[config.mk]
export PLATFORM = ihp-sg13g2
export DESIGN_NAME = fetch_unit
export DESIGN_NICKNAME = d
export VERILOG_FILES = /design/src/rtl/mips_pkg.sv /design/src/rtl/fetch_queue.sv /design/src/rtl/fetch_unit.sv
export SDC_FILE = /design/constraint.sdc
export NUM_CORES = 1
export LEC_CHECK = 0
export BUFFER_PORTS_ARGS = -buffer_cell sg13g2_buf_2
export CORE_MARGIN = 30
export CORE_UTILIZATION = 29
export DETAILED_ROUTE_END_ITERATION = 16
export GPL_TIMING_DRIVEN = 0
export PLACE_DENSITY = 0.56
export SLEW_MARGIN = 20
export SYNTH_ARGS = -nofsm -noshare
export SYNTH_HDL_FRONTEND = slang
export SYNTH_SLANG_ARGS = --single-unit
export TNS_END_PERCENT = 100
[constraint.sdc]
create_clock -name clk -period 2.46 [get_ports clk]
set_input_delay 0.246 -clock clk [delete_from_list [all_inputs] [get_ports clk]]
set_output_delay 0.246 -clock clk [all_outputs]
set_load 0.01 [all_outputs]
[src/rtl/mips_pkg.sv]
// Shared types and constants for the MIPS fetch front end.
package mips_pkg;

  localparam int INSTR_W = 32;
  localparam int ADDR_W  = 32;

  localparam logic [INSTR_W-1:0] NOP_INSTR = 32'h0000_0000;
  localparam logic [ADDR_W-1:0]  PC_STEP   = 32'd4;

  typedef enum logic [1:0] {
    IDLE    = 2'd0,
    WAIT    = 2'd1,
    DISCARD = 2'd2
  } fetch_state_t;

  // Wraps mod 2^32; the low two bits are untouched because PC_STEP is word-aligned.
  function automatic logic [ADDR_W-1:0] pc_inc(input logic [ADDR_W-1:0] pc);
    return pc + PC_STEP;
  endfunction

endpackage

[src/rtl/fetch_queue.sv]
// DEPTH-entry {instr, pc} FIFO between instruction memory and the IF/ID register.
module fetch_queue
  import mips_pkg::*;
#(
  parameter int DEPTH = 2,
  localparam int PW = (DEPTH > 1) ? $clog2(DEPTH) : 1,
  localparam int CW = $clog2(DEPTH + 1)
) (
  input  logic               clk_i,
  input  logic               rst_ni,
  input  logic               push_i,
  input  logic [INSTR_W-1:0] instr_i,
  input  logic [ADDR_W-1:0]  pc_i,
  input  logic               pop_i,
  input  logic               flush_i,
  output logic [CW-1:0]      count_o,
  output logic               head_valid_o,
  output logic [INSTR_W-1:0] head_instr_o,
  output logic [ADDR_W-1:0]  head_pc_o
);

  logic [INSTR_W-1:0] instr_q [DEPTH];
  logic [ADDR_W-1:0]  pc_q    [DEPTH];
  logic [PW-1:0]      wr_ptr_q, rd_ptr_q;
  logic [CW-1:0]      count_q, count_d;

  always_comb begin
    count_d = count_q;
    if (flush_i) begin
      count_d = '0;
    end else if (push_i && !pop_i) begin
      count_d = count_q + CW'(1);
    end else if (pop_i && !push_i) begin
      count_d = count_q - CW'(1);
    end
  end

  // A push into a full queue is only legal together with a pop; the slot written
  // is the head being consumed this same edge.
  always_ff @(posedge clk_i or negedge rst_ni) begin
    if (!rst_ni) begin
      wr_ptr_q <= '0;
      rd_ptr_q <= '0;
      count_q  <= '0;
      for (int i = 0; i < DEPTH; i++) begin
        instr_q[i] <= NOP_INSTR;
        pc_q[i]    <= '0;
      end
    end else if (flush_i) begin
      wr_ptr_q <= '0;
      rd_ptr_q <= '0;
      count_q  <= '0;
    end else begin
      if (push_i) begin
        instr_q[wr_ptr_q] <= instr_i;
        pc_q[wr_ptr_q]    <= pc_i;
        wr_ptr_q          <= wr_ptr_q + PW'(1);
      end
      if (pop_i) begin
        rd_ptr_q <= rd_ptr_q + PW'(1);
      end
      count_q <= count_d;
    end
  end

  assign count_o      = count_q;
  assign head_valid_o = (count_q != '0);
  assign head_instr_o = instr_q[rd_ptr_q];
  assign head_pc_o    = pc_q[rd_ptr_q];

endmodule

[src/rtl/fetch_unit.sv]
// Instruction-fetch front end: PC, imem req/ack sequencing, redirect and stall absorption.
//   state   | meaning
//   IDLE    | no request outstanding
//   WAIT    | request outstanding, response will be queued
//   DISCARD | request outstanding, response belongs to a squashed path
module fetch_unit
  import mips_pkg::*;
#(
  parameter logic [ADDR_W-1:0] RESET_PC = 32'h0000_0000,
  parameter int                DEPTH    = 2
) (
  input  logic               clk,
  input  logic               rst,
  input  logic               stall,
  input  logic               redirect,
  input  logic [ADDR_W-1:0]  redirect_pc,
  output logic               imem_req,
  output logic [ADDR_W-1:0]  imem_addr,
  input  logic               imem_ack,
  input  logic [INSTR_W-1:0] imem_rdata,
  output logic               inst_valid,
  output logic [INSTR_W-1:0] inst,
  output logic [ADDR_W-1:0]  inst_pc,
  output logic [ADDR_W-1:0]  pc_plus4
);

  localparam int CW = $clog2(DEPTH + 1);

  fetch_state_t      state_q, state_d;
  logic [ADDR_W-1:0] fetch_pc_q, fetch_pc_d;
  logic [ADDR_W-1:0] addr_q, addr_d;
  logic [CW-1:0]     queue_count, count_next;
  logic              push, pop, room;

  assign pop  = inst_valid & ~stall & ~redirect;
  assign push = (state_q == WAIT) & imem_ack & ~redirect;

  always_comb begin
    count_next = queue_count;
    if (redirect) begin
      count_next = '0;
    end else if (push && !pop) begin
      count_next = queue_count + CW'(1);
    end else if (pop && !push) begin
      count_next = queue_count - CW'(1);
    end
  end

  // Issuing only while count_next < DEPTH keeps count + outstanding within DEPTH.
  assign room = (count_next < CW'(DEPTH));

  // addr_q is the address of the request on the bus; it diverges from fetch_pc_q
  // only in DISCARD, where the squashed request must stay stable until its ack.
  always_comb begin
    state_d    = state_q;
    fetch_pc_d = fetch_pc_q;
    addr_d     = addr_q;
    unique case (state_q)
      IDLE: begin
        if (redirect) begin
          state_d    = WAIT;
          fetch_pc_d = redirect_pc;
          addr_d     = redirect_pc;
        end else if (room) begin
          state_d = WAIT;
          addr_d  = fetch_pc_q;
        end
      end
      WAIT: begin
        if (redirect) begin
          fetch_pc_d = redirect_pc;
          if (imem_ack) begin
            addr_d = redirect_pc;
          end else begin
            state_d = DISCARD;
          end
        end else if (imem_ack) begin
          fetch_pc_d = pc_inc(fetch_pc_q);
          addr_d     = fetch_pc_d;
          state_d    = room ? WAIT : IDLE;
        end
      end
      DISCARD: begin
        if (redirect) begin
          fetch_pc_d = redirect_pc;
        end
        if (imem_ack) begin
          state_d = WAIT;
          addr_d  = fetch_pc_d;
        end
      end
      default: state_d = IDLE;
    endcase
  end

  always_ff @(posedge clk or negedge rst) begin
    if (!rst) begin
      state_q    <= IDLE;
      fetch_pc_q <= RESET_PC;
      addr_q     <= RESET_PC;
    end else begin
      state_q    <= state_d;
      fetch_pc_q <= fetch_pc_d;
      addr_q     <= addr_d;
    end
  end

  fetch_queue #(.DEPTH(DEPTH)) u_queue (
    .clk_i        (clk),
    .rst_ni       (rst),
    .push_i       (push),
    .instr_i      (imem_rdata),
    .pc_i         (addr_q),
    .pop_i        (pop),
    .flush_i      (redirect),
    .count_o      (queue_count),
    .head_valid_o (inst_valid),
    .head_instr_o (inst),
    .head_pc_o    (inst_pc)
  );

  assign imem_req  = (state_q != IDLE);
  assign imem_addr = addr_q;
  assign pc_plus4  = pc_inc(inst_pc);

endmodule

==> reports/metrics.cfg, run 1 <==
[place]
placed_area_um2=21100
numPortBuffers=195
gp_congestion=0.569
post-place-cells=1268
dpl.hpwl_um=44300

[cells_and_area]
syn_to_final_growth_pct=22.6
diodes=0
drive_gt1_share_pct=21.6
post-route-cell-area_um2=22900
fin_cells=1331
fin_nets=1396

[setup_path]
worst-path-max-fanout=8
path_cells=buf_4 -> buf_8 -> buf_8 -> buf_8 -> mux2_1 -> nand4_1 -> buf_4 -> nor4_2 -> and3_1 -> xor2_1 -> buf_2
cp-start-kind=flop
cp_slowest_stage_delay_ps=240
end_kind=primary output
path_delay_family=buffers and inverters
required_ps=2210
slowest_stage=mux2_1
worst_path_most_repeated_cell=buf_8
cp-startpoint=u_queue.rd_ptr_q
path_buf_inv=6
worstPathArrival_ps=2040
reg2reg_from=state_q[0]
path_class=flop to primary output

[worst_hold_path]
min_path_type=primary input to flop
min_from=imem_rdata[24]

[sta]
period_needed_ps=2290
hold_viol=0
drv_slew=0
max_slew_margin_pct=83.7
tightest_slew_ps=409
setup_tns_ps=0
setup_viol=0
fmax_mhz=437
grt_setup_unrepaired=no
skew_ps=17.3
period_share_pct=93.0
drv_fanout=1

[logic_synthesis]
ys_seq_elements=198
ys_types=30
syn_nets=1052
synth_area_leaders=dfrbpq_1 (52%), mux2_1 (19%), o21ai_1 (3.4%)
yosysWarnings=1
yosysSeqAreaShare_pct=51.9
syn_inst=983
syn_avg_cell_area_um2=19.0
synthesis.area_um2=18700
synth_top_area_share_pct=51.9
yosysTopAreaCell=dfrbpq_1

[flow_run]
cap_violations=0

[clock_tree]
clk_latency_ps=380
cts_tree=built
root_buffer=buf_8
cts.sink_count=198
clk_pin_slew_worst_paths_ps=30
cts_buffer_depth=3
cts_buffers=49
cts.htree.levels=5

[grt]
metal3_usage_pct=11.6
antenna_found_initial=0
use_metal4_pct=0.380
grt_pass1_wl_um=75900
grt_max_degree=17
grt_pass1_vias=9182
grtUsageTotal_pct=7.07
grt_busiest_layer=Metal2
gr-total-overflow=0
grt_use_metal2_pct=16.9

[die]
dieArea_um2=98500
design.portCount=199
n_tap_cell=0
die_w_um=314
coreArea_um2=64200
die-height_um=314
rows=67
start_util_pct=29.1

[power]
p_leak_nw=2710
peakVddDrop_v=0.00854
p_per_area_nw_per_um2=583
power_mw=13.4

[detailed_routing]
drt_iter0_markers=578
viasPerCell=6.62
drt_first_pass_iters=4
drcViolationCount=0
vias=8813
ant_nets=0
drt_wl_total_um=54400
avgRoutedWirePerCell_um=40.9

[status]
outcome=complete, but fails checks
violations=max-fanout violations

==> where the power goes <==
group          switching, mW  total, mW  internal (mW)
Sequential             0.592       6.75           6.16
Clock                   1.04       2.98           1.94
Combinational           1.85       3.62           1.78
==> final cells by class <==
| class | count | area, um^2 |
|---|---|---|
| buffer | 89 | 742 |
| multi-input combinational | 664 | 8130 |
| timing repair buffer | 293 | 2630 |
| sequential | 198 | 9700 |
| inverter | 32 | 174 |
| fill | 4119 | 41300 |
| clock buffer | 49 | 1500 |
| clock inverter | 6 | 32.7 |
==> cells by family (layout without fill, tap and decap cells) <==
group	Yosys count	after routing	share of synthesized area, %
AOI/OAI and AO/OA	162	162	8.51
buffers and inverters	121	469	4.69
and+or+nand+nor	262	262	12.5
muxes	192	192	18.6
DFF	198	198	51.9
xor gates and xnor gates	48	48	3.73
==> layer usage <==
layer	part of all wire (%)	wire (um)
Metal5	0.037	20
Metal4	4.0	2170
Metal3	46	25200
Metal2	50	27000
==> stage by stage <==
step / hold WS, ps / utilization (%) / setup slack, ps
3_5_place_dp: 309 / 32.9 / -688
2_1_floorplan: 289 / - / 860
3_3_place_gp: 308 / 31.9 / -597
6_report: 64.0 / 35.7 / 172
4_1_cts: 31.9 / 35.6 / 2.90
5_1_grt: 0.687 / 35.7 / 12.4
==> layout by cell type, fill, tap and decap left out, drive strengths merged, types with 2 or more instances in the layout <==
| cell | synthesis | layout |
|---|---|---|
| nor4 | 10 | 10 |
| and2 | 6 | 6 |
| a221oi | 10 | 10 |
| nand2b | 18 | 18 |
| or2 | 2 | 2 |
| xnor2 | 29 | 29 |
| inv | 32 | 38 |
| mux2 | 192 | 192 |
| and3 | 6 | 6 |
| nand2 | 74 | 74 |
| dfrbpq | 198 | 198 |
| a22oi | 27 | 27 |
| a21o | 5 | 5 |
| or4 | 7 | 7 |
| nand4 | 19 | 19 |
| buf | 89 | 431 |
| nand3 | 39 | 39 |
| nor3 | 27 | 27 |
| o21ai | 71 | 71 |
| nor2b | 7 | 7 |
| nand3b | 4 | 4 |
| nor2 | 41 | 41 |
| a21oi | 49 | 49 |
| xor2 | 19 | 19 |
==> synth_stat cells <==
cell type  instances
dfrbpq_1         198
mux2_1           192
nand2_1           74
buf_1             73
o21ai_1           71
a21oi_1           49
nor2_1            41
nand3_1           39
inv_1             32
xnor2_1           29
a22oi_1           27
nor3_1            26
nand4_1           19
xor2_1            19
nand2b_1          18
buf_2             11
a221oi_1          10
nor4_1             8
nor2b_1            7
or4_1              7
and2_1             6
and3_1             6
a21o_1             5
buf_4              5
nand3b_1           4
nor4_2             2
or2_1              2
and4_1             1
nor3_2             1
or3_1              1
==> worst paths after layout <==
kind | slack (ps) | endpoint | depth (start not counted)
max | 170 | pc_plus4[26] | 11
min | 60 | u_queue.instr_q[56] | 2
max reg2reg | 200 | u_queue.pc_q[50] | 11
min reg2reg | 310 | u_queue.pc_q[43] | 1
max in group asynchronous | 1370 | imem_addr[19] | 5
min in group asynchronous | 260 | u_queue.pc_q[37] | 2
==> registers in the layout (all words and copies together) (netlist names) <==
register	cells
u_queue.count_o	2
state_q	2
u_queue.wr_ptr_q	1
fetch_pc_q	32
imem_addr	32
u_queue.rd_ptr_q	1
u_queue.instr_q	64
u_queue.pc_q	64
==> worst reg2reg max path, stage by stage, from the launching register on <==
cell and delay, ps:
dfrbpq_1 170, buf_4 90, buf_1 150, nand3b_1 110, buf_1 190, nor3_1 110
buf_1 200, buf_2 160, buf_1 260, buf_1 210, buf_1 270, mux2_1 220
==> timing repair <==
action                                  in CTS  in global routing
endpoints found under the setup margin      79                 55
hold buffers                                 0                  0
pin swaps                                    3                  1
setup buffers                                7                  1
resized for setup                           33                  6
Power figures use the tool's default switching activity.
==> inputs of run 2 (changes only) <==
--- a/config.mk
+++ b/config.mk
@@ -8,9 +8,12 @@
 export BUFFER_PORTS_ARGS = -buffer_cell sg13g2_buf_2
 export CORE_MARGIN = 30
 export CORE_UTILIZATION = 29
+export CTS_BUF_LIST = sg13g2_buf_4
 export DETAILED_ROUTE_END_ITERATION = 16
 export GPL_TIMING_DRIVEN = 0
 export PLACE_DENSITY = 0.56
+export RECOVER_POWER = 50
+export SKIP_CTS_REPAIR_TIMING = 1
 export SLEW_MARGIN = 20
 export SYNTH_ARGS = -nofsm -noshare
 export SYNTH_HDL_FRONTEND = slang
==> run 2 against run 1 <==
Routed wire length barely moved. Combinational power barely moved. Hold slack got worse by 20 ps. Sequential share of layout area rose by 1.0 points. Power fell by 11%. Cell area fell by 2.4%. Largest power group unchanged. Clock-buffer cell count did not move. Highest routed layer unchanged. The run still ends with max-fanout violations unresolved. Clock power fell by 47%. Register-to-register slack got worse by 40 ps. Non-clock buffer count rose by 20.
==> reports/metrics.cfg, run 2 (synthesized netlist as in run 1, its figures left out) <==
[grt]
gr-total-overflow=0
antenna_found_initial=0
grt_pass1_wl_um=75500
grt_max_degree=17
grt_pass1_vias=9159
grtUsageTotal_pct=7.01

[detailed_routing]
metal2_length_um=27000
dr_wl_metal4_um=2110
vias=8862
ant_nets=0
viasPerCell=6.56
drt_wl_total_um=54400
drt_iter0_markers=506
drt_first_pass_iters=5
route.metal3.wl_um=25300
drcViolationCount=0
avgRoutedWirePerCell_um=40.3

[die]
design.portCount=199
n_tap_cell=0
rows=67
dieArea_um2=98500
start_util_pct=29.1
die-height_um=314
die_w_um=314
coreArea_um2=64200

[power]
p_per_area_nw_per_um2=532
power_mw=11.9
p_switching_mw=3.27
seq_power_share_pct=56.6
peakVddDrop_v=0.00678
p_comb_share_pct=30.3
p_int_mw=8.63
swShare_pct=27.5
pwr-share-clk_pct=13.2
p_leak_nw=2720

[place]
placed_area_um2=21100
numPortBuffers=195
gp_congestion=0.569
dpl.hpwl_um=44300
post-place-cells=1268

[sta]
hold_viol=0
drv_slew=0
period_needed_ps=2310
period_share_pct=93.8
setup_viol=0
fmax_mhz=433
skew_ps=14.3
max_slew_margin_pct=84.4
tightest_slew_ps=392
setup_tns_ps=0
drv_fanout=1

[cells_and_area]
fin_nets=1416
post-route-cell-area_um2=22400
drive_gt1_share_pct=18.4
final_common_cell=dfrbpq_1
fill_cells=4168
ff_latch_area_um2=9700
syn_to_final_growth_pct=19.7
diodes=0
mostFrequentLayoutCells=dfrbpq_1 (198), buf_1 (196), mux2_1 (190)
multiInputGateArea_um2=8140
top_regs=u_queue.instr_q (64), u_queue.pc_q (64)
fin_cells=1351

[setup_path]
path_class=flop to primary output
end_kind=primary output
required_ps=2210
worstPathArrival_ps=2060
cp-start-kind=flop
worst-path-max-fanout=8

[clock_tree]
root_buffer=buf_4
cts_buffer_depth=3
clk_pin_slew_worst_paths_ps=50
cts_tree=built
clk_latency_ps=400
cts_buffers=49
cts.htree.levels=5
cts.sink_count=198

[flow_run]
cap_violations=0

[status]
violations=max-fanout violations
outcome=complete, but fails checks

[worst_hold_path]
min_path_type=primary input to flop

[run 2: cell types whose count changed in the layout (fill, tap and decap cells not counted)]
cell	previous run	this run
buf_4	14	61
buf_2	209	169
nor4_2	3	4
buf_1	152	196
buf_8	40	9
dlygate4sd3_1	0	16
nor4_1	7	6
buf_16	16	0
mux2_1	191	190
mux2_2	1	2
[run 2: final timing paths]
kind / startpoint / to / depth (start not counted) / slack, ps
setup reg to reg: state_q[0] / u_queue.pc_q[50] / 11 / 160
min in group asynchronous: rst / u_queue.pc_q[37] / 2 / 310
hold reg to reg: imem_addr[9] / imem_addr[9] / 2 / 320
hold / removal: redirect_pc[11] / fetch_pc_q[11] / 3 / 40
max in group asynchronous: rst / imem_addr[9] / 5 / 1340
setup / recovery: u_queue.rd_ptr_q / pc_plus4[26] / 12 / 150
[run 2: power by group through the flow]
stage,combinational (mW),clock (mW),sequential [mW]
floorplan,2.00,0,6.62
global placement,3.52,0,6.82
detailed placement,3.60,0,6.82
CTS,3.63,1.58,6.76
global route,3.91,1.70,6.86
finish,3.60,1.57,6.73
[run 2: per-stage QoR]
step           util, %  setup slack, ps  hold slack, ps
2_1_floorplan        -              860             289
3_3_place_gp      31.9             -597             308
3_5_place_dp      32.9             -688             309
4_1_cts           34.0            -1140            10.4
5_1_grt           34.8            -12.3           0.362
6_report          34.8              152            44.4
[run 2: layout make-up]
type,instances,share of cell area (%)
plain buffers,89,3.36
clock buffers,49,3.18
clock inverters,6,0.146
inverters,32,0.779
multi-input cells,664,36.4
flip-flops and latches,198,43.4
repair buffers,313,12.8
[run 2: worst max-delay path, stage by stage, from the launching register on]
cell	delay (ps)
dfrbpq_1	180
buf_4	90
buf_8	90
buf_8	80
buf_8	80
mux2_1	250
nand4_1	130
buf_4	130
nor4_2	130
buf_2	130
and3_1	150
xor2_1	110
buf_2	110
[run 2: per-layer routing]
metal | vias to the layer above | global-route usage (%) | share of wire (%)
Metal1 | 4339 | - | -
Metal2 | 4277 | 16.6 | 50
Metal3 | 238 | 11.6 | 46
Metal4 | 8 | 0.285 | 3.9
Metal5 | - | 0 | 0.063
==> inputs of run 3 (changes only) <==
--- a/config.mk
+++ b/config.mk
@@ -8,11 +8,12 @@
 export BUFFER_PORTS_ARGS = -buffer_cell sg13g2_buf_2
 export CORE_MARGIN = 30
 export CORE_UTILIZATION = 29
-export CTS_BUF_LIST = sg13g2_buf_4
+export CTS_BUF_LIST = sg13g2_buf_2
 export DETAILED_ROUTE_END_ITERATION = 16
 export GPL_TIMING_DRIVEN = 0
 export PLACE_DENSITY = 0.56
 export RECOVER_POWER = 50
+export SETUP_SLACK_MARGIN = 0.5
 export SKIP_CTS_REPAIR_TIMING = 1
 export SLEW_MARGIN = 20
 export SYNTH_ARGS = -nofsm -noshare
==> run 3 against run 2 <==
The flow still finishes with violations (max-fanout violations). Register-to-register slack better by 170 ps. First-iteration DRC count increased by 7.1%. Critical path depth stayed put. Cell count rose by 7.2%. Combinational power is 12% higher. Utilization rose by 2.8 points.
==> reports/metrics.cfg, run 3 (synthesized netlist as in run 1, its figures left out) <==
[sta]
period_share_pct=93.7
hold_viol=0
grt_setup_unrepaired=yes
skew_ps=21.8
period_needed_ps=2300
setup_viol=0
max_slew_margin_pct=87.1
tightest_slew_ps=324
drv_slew=0
fmax_mhz=434
drv_fanout=1

[detailed_routing]
drt_first_pass_iters=5
vias=9307
ant_nets=0
viasPerCell=6.43
drt_iter0_markers=542
drt_wl_total_um=55500
drcViolationCount=0
avgRoutedWirePerCell_um=38.4

[clock_tree]
root_buffer=buf_2
clk_pin_slew_worst_paths_ps=70
cts_tree=built
clk_latency_ps=450
cts.sink_count=198
cts_buffers=49
cts.htree.levels=5
cts_buffer_depth=3

[setup_path]
worst-path-max-fanout=7
reg2reg_from=state_q[0]
required_ps=2210
cp_slowest_stage_delay_ps=200
r2r_cells=11
cp-start-kind=flop
end_kind=primary output
worstPathArrival_ps=2060
r2r_end=u_queue.instr_q[36]
path_cells=buf_8 -> buf_16 -> buf_1 -> nand2b_1 -> o21ai_1 -> nand4_1 -> buf_4 -> nor4_2 -> buf_2 -> and3_1 -> xor2_1 -> buf_2
path_class=flop to primary output
slowest_stage=dfrbpq_1
r2r_slack_ps=330
worst_path_most_repeated_cell=buf_2

[worst_hold_path]
min_from=redirect_pc[16]
hold_path_end=imem_addr[16]
holdPathStages=4
min_path_type=primary input to flop

[grt]
grt_pass1_vias=9160
grtUsageTotal_pct=7.01
gr-total-overflow=0
grt_pass1_wl_um=75400
grt_max_degree=17
antenna_found_initial=1

[cells_and_area]
drive_gt1_share_pct=21.6
diodes=0
mostFrequentLayoutCells=buf_2 (229), buf_1 (206), dfrbpq_1 (198)
syn_to_final_growth_pct=29.4
top_regs=u_queue.instr_q (64), u_queue.pc_q (64)
fin_cells=1448
fin_nets=1513
final_core_util_pct=37.6
final_common_cell=buf_2

[power]
p_per_area_nw_per_um2=493
p_leak_nw=2650
peakVddDrop_v=0.00519

[place]
post-place-cells=1268
dpl.hpwl_um=44300
numPortBuffers=195
gp_congestion=0.569

[flow_run]
cap_violations=0

[die]
dieArea_um2=98500
n_tap_cell=0
die-height_um=314
design.portCount=199
rows=67
coreArea_um2=64200
die_w_um=314
start_util_pct=29.1

[status]
violations=max-fanout violations
outcome=complete, but fails checks

-- run 3: worst max-delay path: cells and delay by family (launching register included) --
kind | cells | cell delay (ps)
buffers and inverters | 6 | 590
XOR/XNOR | 1 | 120
AND/OR/NAND/NOR | 4 | 550
flip-flops | 1 | 200
AO/OA/AOI/OAI | 1 | 170
-- run 3: routing by layer --
metal	vias up	wire (um)	track usage, %
Metal1	4528	-	-
Metal2	4486	27900	16.6
Metal3	287	25500	11.6
Metal4	6	2100	0.285
Metal5	-	52	0
-- run 3: worst max path at each step --
stage	from	cells after the start	end
floorplan	u_queue.rd_ptr_q	8	pc_plus4[26]
global placement	rst	1	u_queue.instr_q[8]
detailed placement	u_queue.rd_ptr_q	14	inst[15]
CTS	u_queue.rd_ptr_q	14	pc_plus4[16]
global route	u_queue.rd_ptr_q	12	pc_plus4[26]
finish	u_queue.rd_ptr_q	12	pc_plus4[26]
-- run 3: report_power, final --
| group | total (mW) | internal (mW) | switching [mW] |
|---|---|---|---|
| registers | 6.70 | 6.10 | 0.598 |
| clock network | 1.20 | 0.405 | 0.792 |
| logic | 4.02 | 2.08 | 1.94 |
| total | 11.9 | 8.59 | 3.33 |
-- run 3: layout make-up --
| class | instances | area, um^2 |
|---|---|---|
| plain buffers | 89 | 1100 |
| clock buffers | 49 | 445 |
| clock inverters | 6 | 32.7 |
| fillers | 4063 | 40000 |
| inverters | 32 | 174 |
| multi-input cells | 664 | 8240 |
| flip-flops and latches | 198 | 9700 |
| repair buffers | 410 | 4470 |
-- run 3: stage by stage --
stage / setup WS [ps] / total power, mW / setup TNS (ps) / area (um^2) / hold slack, ps
2_1_floorplan: 860 / 8.62 / 0 / 18700 / 289
3_3_place_gp: -597 / 10.3 / -101410 / 20500 / 308
3_5_place_dp: -688 / 10.4 / -19570 / 21100 / 309
4_1_cts: -1200 / 11.6 / -56400 / 21600 / -52.0
5_1_grt: -38.1 / 12.5 / -65.4 / 24200 / 0.847
6_report: 155 / 11.9 / 0 / 24200 / 84.4
